--- config.mk ---
export PLATFORM = ihp-sg13g2
export DESIGN_NAME = chk_table
export DESIGN_NICKNAME = d
export VERILOG_FILES = /design/src/rtl/chk_table.sv
export SDC_FILE = /design/constraint.sdc
export NUM_CORES = 2
export LEC_CHECK = 0
export ABC_AREA = 1
export BUFFER_PORTS_ARGS = -buffer_cell sg13g2_buf_2
export CORE_UTILIZATION = 40
export DETAILED_ROUTE_END_ITERATION = 6
export MAX_ROUTING_LAYER = Metal4
export PLACE_DENSITY_LB_ADDON = 0.25
export SYNTH_ARGS = -nofsm -noshare
export SYNTH_HDL_FRONTEND = slang
export SYNTH_SLANG_ARGS = --single-unit
--- constraint.sdc ---
create_clock -name clk -period 1.4 [get_ports clk]
set_clock_uncertainty 0.05 [all_clocks]
set_input_delay 0.21 -clock clk [delete_from_list [all_inputs] [get_ports clk]]
set_output_delay 0.21 -clock clk [all_outputs]
set_load 0.05 [all_outputs]
--- src/rtl/chk_table.sv ---
// rtl/chk_table.sv - expected-value/mask table, one synchronous write port, one asynchronous read port
module chk_table #(
  parameter int WIDTH = 32,
  parameter int DEPTH = 32,
  parameter int AW    = 5
) (
  input  logic             clk,
  input  logic             we,
  input  logic [AW-1:0]    waddr,
  input  logic [WIDTH-1:0] wdata,
  input  logic [WIDTH-1:0] wmask,
  input  logic [AW-1:0]    raddr,
  output logic [WIDTH-1:0] rdata,
  output logic [WIDTH-1:0] rmask
);

  // Contents are deliberately not reset; a run only reads entries the user loaded.
  logic [2*WIDTH-1:0] mem [DEPTH];

  always_ff @(posedge clk) begin
    if (we) mem[waddr] <= {wdata, wmask};
  end

  assign {rdata, rmask} = mem[raddr];

endmodule

# Word level (Yosys, flattened, before mapping)
# Memories as Yosys holds them, arrays and structs flattened.
# Index checks and enable logic that the tools add are counted.
totals:
  regBits: 0
  latchBits: 0
  mem_bits_rw: 2048
  romBits: 0
  out_inout_bits: 64
  wordCells: 3
  n_memories: 1
op_classes:
  addsub: 0
  multipliers: 0
  div: 0
  order_cmp: 0
  eq_ne: 0
  shift: 0
  n_mux: 2
  n_bitwise: 0
  n_reduce_logical: 0
mem_list:
  columns: ["name", "depth", "width", "rd", "rd_ports_with_merged_regs", "wr", "line_no", "text"]
  rows:
  - ["mem", 32, 64, 1, 0, 1, "18", "logic [2*WIDTH-1:0] mem [DEPTH];"]
ops:
  columns: ["cell", "n"]
  rows:
  - ["1-bit 2-to-1 mux", 2]

# Logic depth before layout (Yosys ltp)
depth:
  depth_word: 2
  mapped_depth: 13
  depth_no_buf: 9

# Least setup slack after synthesis
# OpenSTA, ideal clock, no wires.
synth_path:
  path_kind: "in2out"
  from: "input raddr[2]"
  to: "output rdata[26]"
  arrival_ns: 1.130
  required_time_ns: 1.140
  path_slack_ns: 0.010
  cell_stages: 12
  path_buffers: 5
  path_cell_list: "buf_16 inv_8 buf_16 buf_16 buf_16 buf_16 nand2_2 nand3_1 nand3_1 nand3_1 nand3_1 nand2_1"
synth_between:
  elab_chain_len: 1
synth_rtl:
  columns: ["item", "line_no", "text"]
  rows:
  - ["start, declared", "12", "input logic [AW-1:0] raddr,"]
  - ["memory read 32 x 64 bit", null, null]
  - ["end, declared", "13", "output logic [WIDTH-1:0] rdata,"]
# No other way between the ends.

# Worst setup path in the final report
layout_path:
  from: "input raddr[2]"
  to: "output rdata[11]"
# The elaborated chain is that of the path after synthesis.

==> flow_metrics.tcl <==
set metrics [dict create \
    status "finished with violations" \
    violations "negative setup slack" \
    synth_area_sq_um 204000 \
    totalWireLength_um 482000 \
    peakVddDrop_mv 36.7 \
    path_max_fanout 7 \
    intPower_mw 137 \
    tns_ns -21.45 \
    die_w_um 750 \
    ys_types 24 \
    drt-initial-drc-count 4572 \
    seq_power_share_pct 57.4 \
    p_sw_mw 32.7 \
    pre_cts_slack_ns -1.15 \
    vias 88229 \
    max_freq_ghz 0.549 \
    rsz0062_at_grt "true" \
    ys_seq_area_share_pct 49.1 \
    fanout_violations 0 \
    final_hold_viol_count 0 \
    p_leak_nw 18100 \
    grt_max_degree 9 \
    grt_use_metal2_pct 24.5 \
    power_frac_clock_pct 31.0 \
    n_tap_cell 0 \
    wl_per_cell_um 30.7 \
    largest_register_ffs 2048 \
    initial_utilization_pct 40.2 \
    worstSetupPathType "primary input to output port" \
    grtUsagemetal3_pct 18.4 \
    worstPathRequired_ns 1.14 \
    clk_latency_ns 0.45 \
    final_cell_mix "2800 x nand2_1, 2122 x o21ai_1, 2048 x tiehi" \
    io_pins 140 \
    cts_buffer_depth 4 \
    worst_pin_slew_ns 0.445 \
    max_cap_viol_count 0 \
    timing.slew.headroom_pct 82.2 \
    drc_errors 0 \
    ys_seq_elements 2048 \
    cts_tree "done" \
    antenna_found_initial 11 \
    clk_pin_slew_worst_paths_ns 0.02 \
    nets 15800 \
    avgSynthCellArea_sq_um 17.1 \
    final_common_cell "nand2_1" \
    fin_util_pct 49.1 \
    drive_gt1_share_pct 20.4 \
    top_regs "mem x2048" \
    yosys-top-cells-area "dfrbpq_1 49%, nand2_1 11%, o21ai_1 9.4%, buf_16 8.8%, nand3_1 6.2%" \
    syn_inst 11916 \
    port_buffers 139 \
    clock-sinks 2048 \
    holdCritPathClass "primary input to register" \
    cts_buffers 329 \
    gr-total-overflow 0 \
    grt_pass1_wl_um 696000 \
    largest-register "mem" \
    root_buffer "buf_16" \
    period_share_pct 130 \
    syn_to_final_growth_pct 21.9 \
    gp_congestion 0.627 \
    htree_levels 6 \
    metal4_usage_pct 0.101 \
    endpoint_kind "output port" \
    setup_viol 64 \
    total_power_mw 170 \
    dieArea_sq_um 562000 \
    p_sw_share_pct 19.2 \
    cp-start-kind "primary input" \
    arrival_ns 1.56 \
    core-area_sq_um 508000 \
    die_y_um 750 \
    grt_use_total_pct 14.6 \
    top_usage_layer "Metal2" \
    power_density_nw_per_um2 683 \
    yosysWarnings 1 \
    postRouteAntennaNets 0 \
    yosysTopAreaCell "dfrbpq_1" \
    setup_ws_ns -0.421 \
    first_global_vias 89510 \
    routed_via_density 5.61 \
    pwr-share-comb_pct 11.5 \
    drt_pass1_iterations 5 \
    period_needed_ns 1.82 \
    dp_hpwl_um 368000 \
    slew_violations 0 \
    synth_top_area_share_pct 49.1 \
    rows 188 \
]
## critical path, stage by stage
cell	delay, ns
buf_16	0.06
buf_16	0.08
buf_16	0.10
buf_16	0.08
buf_16	0.08
buf_16	0.08
buf_16	0.07
buf_16	0.07
nand2_2	0.03
nand3_1	0.12
nand3_1	0.11
nand3_1	0.13
nand3_1	0.08
nand2_2	0.10
buf_8	0.12
## final timing paths
path	start	endpoint	slack [ns]	cells after the start
setup / recovery	raddr[2]	rdata[11]	-0.42	15
hold / removal	wdata[28]	mem[0][60]	0.16	3
setup reg to reg	mem[28][33]	mem[28][33]	0.77	4
hold reg to reg	mem[9][26]	mem[9][26]	0.23	2
## stage by stage
stage               area (sq um)  hold slack (ns)  cells
finish                    249000            0.164  15723
global route              249000           0.0143  15723
CTS                       246000         0.000198  15639
detailed placement        224000            0.227  15170
global placement          224000            0.224  15156
floorplan                 219000            0.214  13963
## routing by layer
layer   vias up  wire [um]
Metal4        0      11700
Metal1    46205          -
Metal5        -          0
Metal2    40527     246000
Metal3     1497     225000
## cell type report
cell class	count	area, sq um
fill	28944	259000
sequential	2048	100000
multi-input combinational	8290	72500
timing repair buffer	2566	43600
clock buffer	329	14900
tie	2048	14900
inverter	441	2560
antenna	1	5.44
## power by group through the flow
stage | logic, mW | clock network (mW) | registers (mW)
3_3_place_gp | 17.1 | 0 | 97.9
5_1_grt | 21.8 | 55.1 | 98.4
3_5_place_dp | 17.5 | 0 | 98.0
6_report | 19.6 | 52.8 | 97.6
2_1_floorplan | 13.5 | 0 | 96.7
4_1_cts | 18.9 | 52.9 | 97.5
## what timing repair did
item,in CTS,in global routing
cloned,0,0
setup buffers,102,109
hold endpoints to repair,215,0
endpoints found under the setup margin,64,64
pin swaps,326,331
hold buffers,48,0
gates resized for setup,667,361
## cells by family after synthesis
family / after synthesis / share of synthesized area, %
simple gates: 5967 / 24.7
buf+inv: 1577 / 15.8
other cells: 1 / 0.00355
compound gates: 2323 / 10.3
flops: 2048 / 49.1
## Yosys cell counts
| master | count |
|---|---|
| a21oi_1 | 189 |
| a21oi_2 | 12 |
| buf_1 | 192 |
| buf_16 | 398 |
| buf_2 | 31 |
| buf_4 | 223 |
| buf_8 | 292 |
| dfrbpq_1 | 2048 |
| inv_1 | 430 |
| inv_16 | 1 |
| inv_2 | 4 |
| inv_4 | 2 |
| inv_8 | 4 |
| nand2_1 | 2979 |
| nand2_2 | 825 |
| nand2b_1 | 463 |
| nand3_1 | 1404 |
| nand3b_1 | 121 |
| nor2_1 | 143 |
| nor2b_1 | 18 |
| nor3_1 | 6 |
| nor3_2 | 8 |
| o21ai_1 | 2122 |
| tiehi | 1 |
Note: power is estimated with default switching activity, not from simulation.
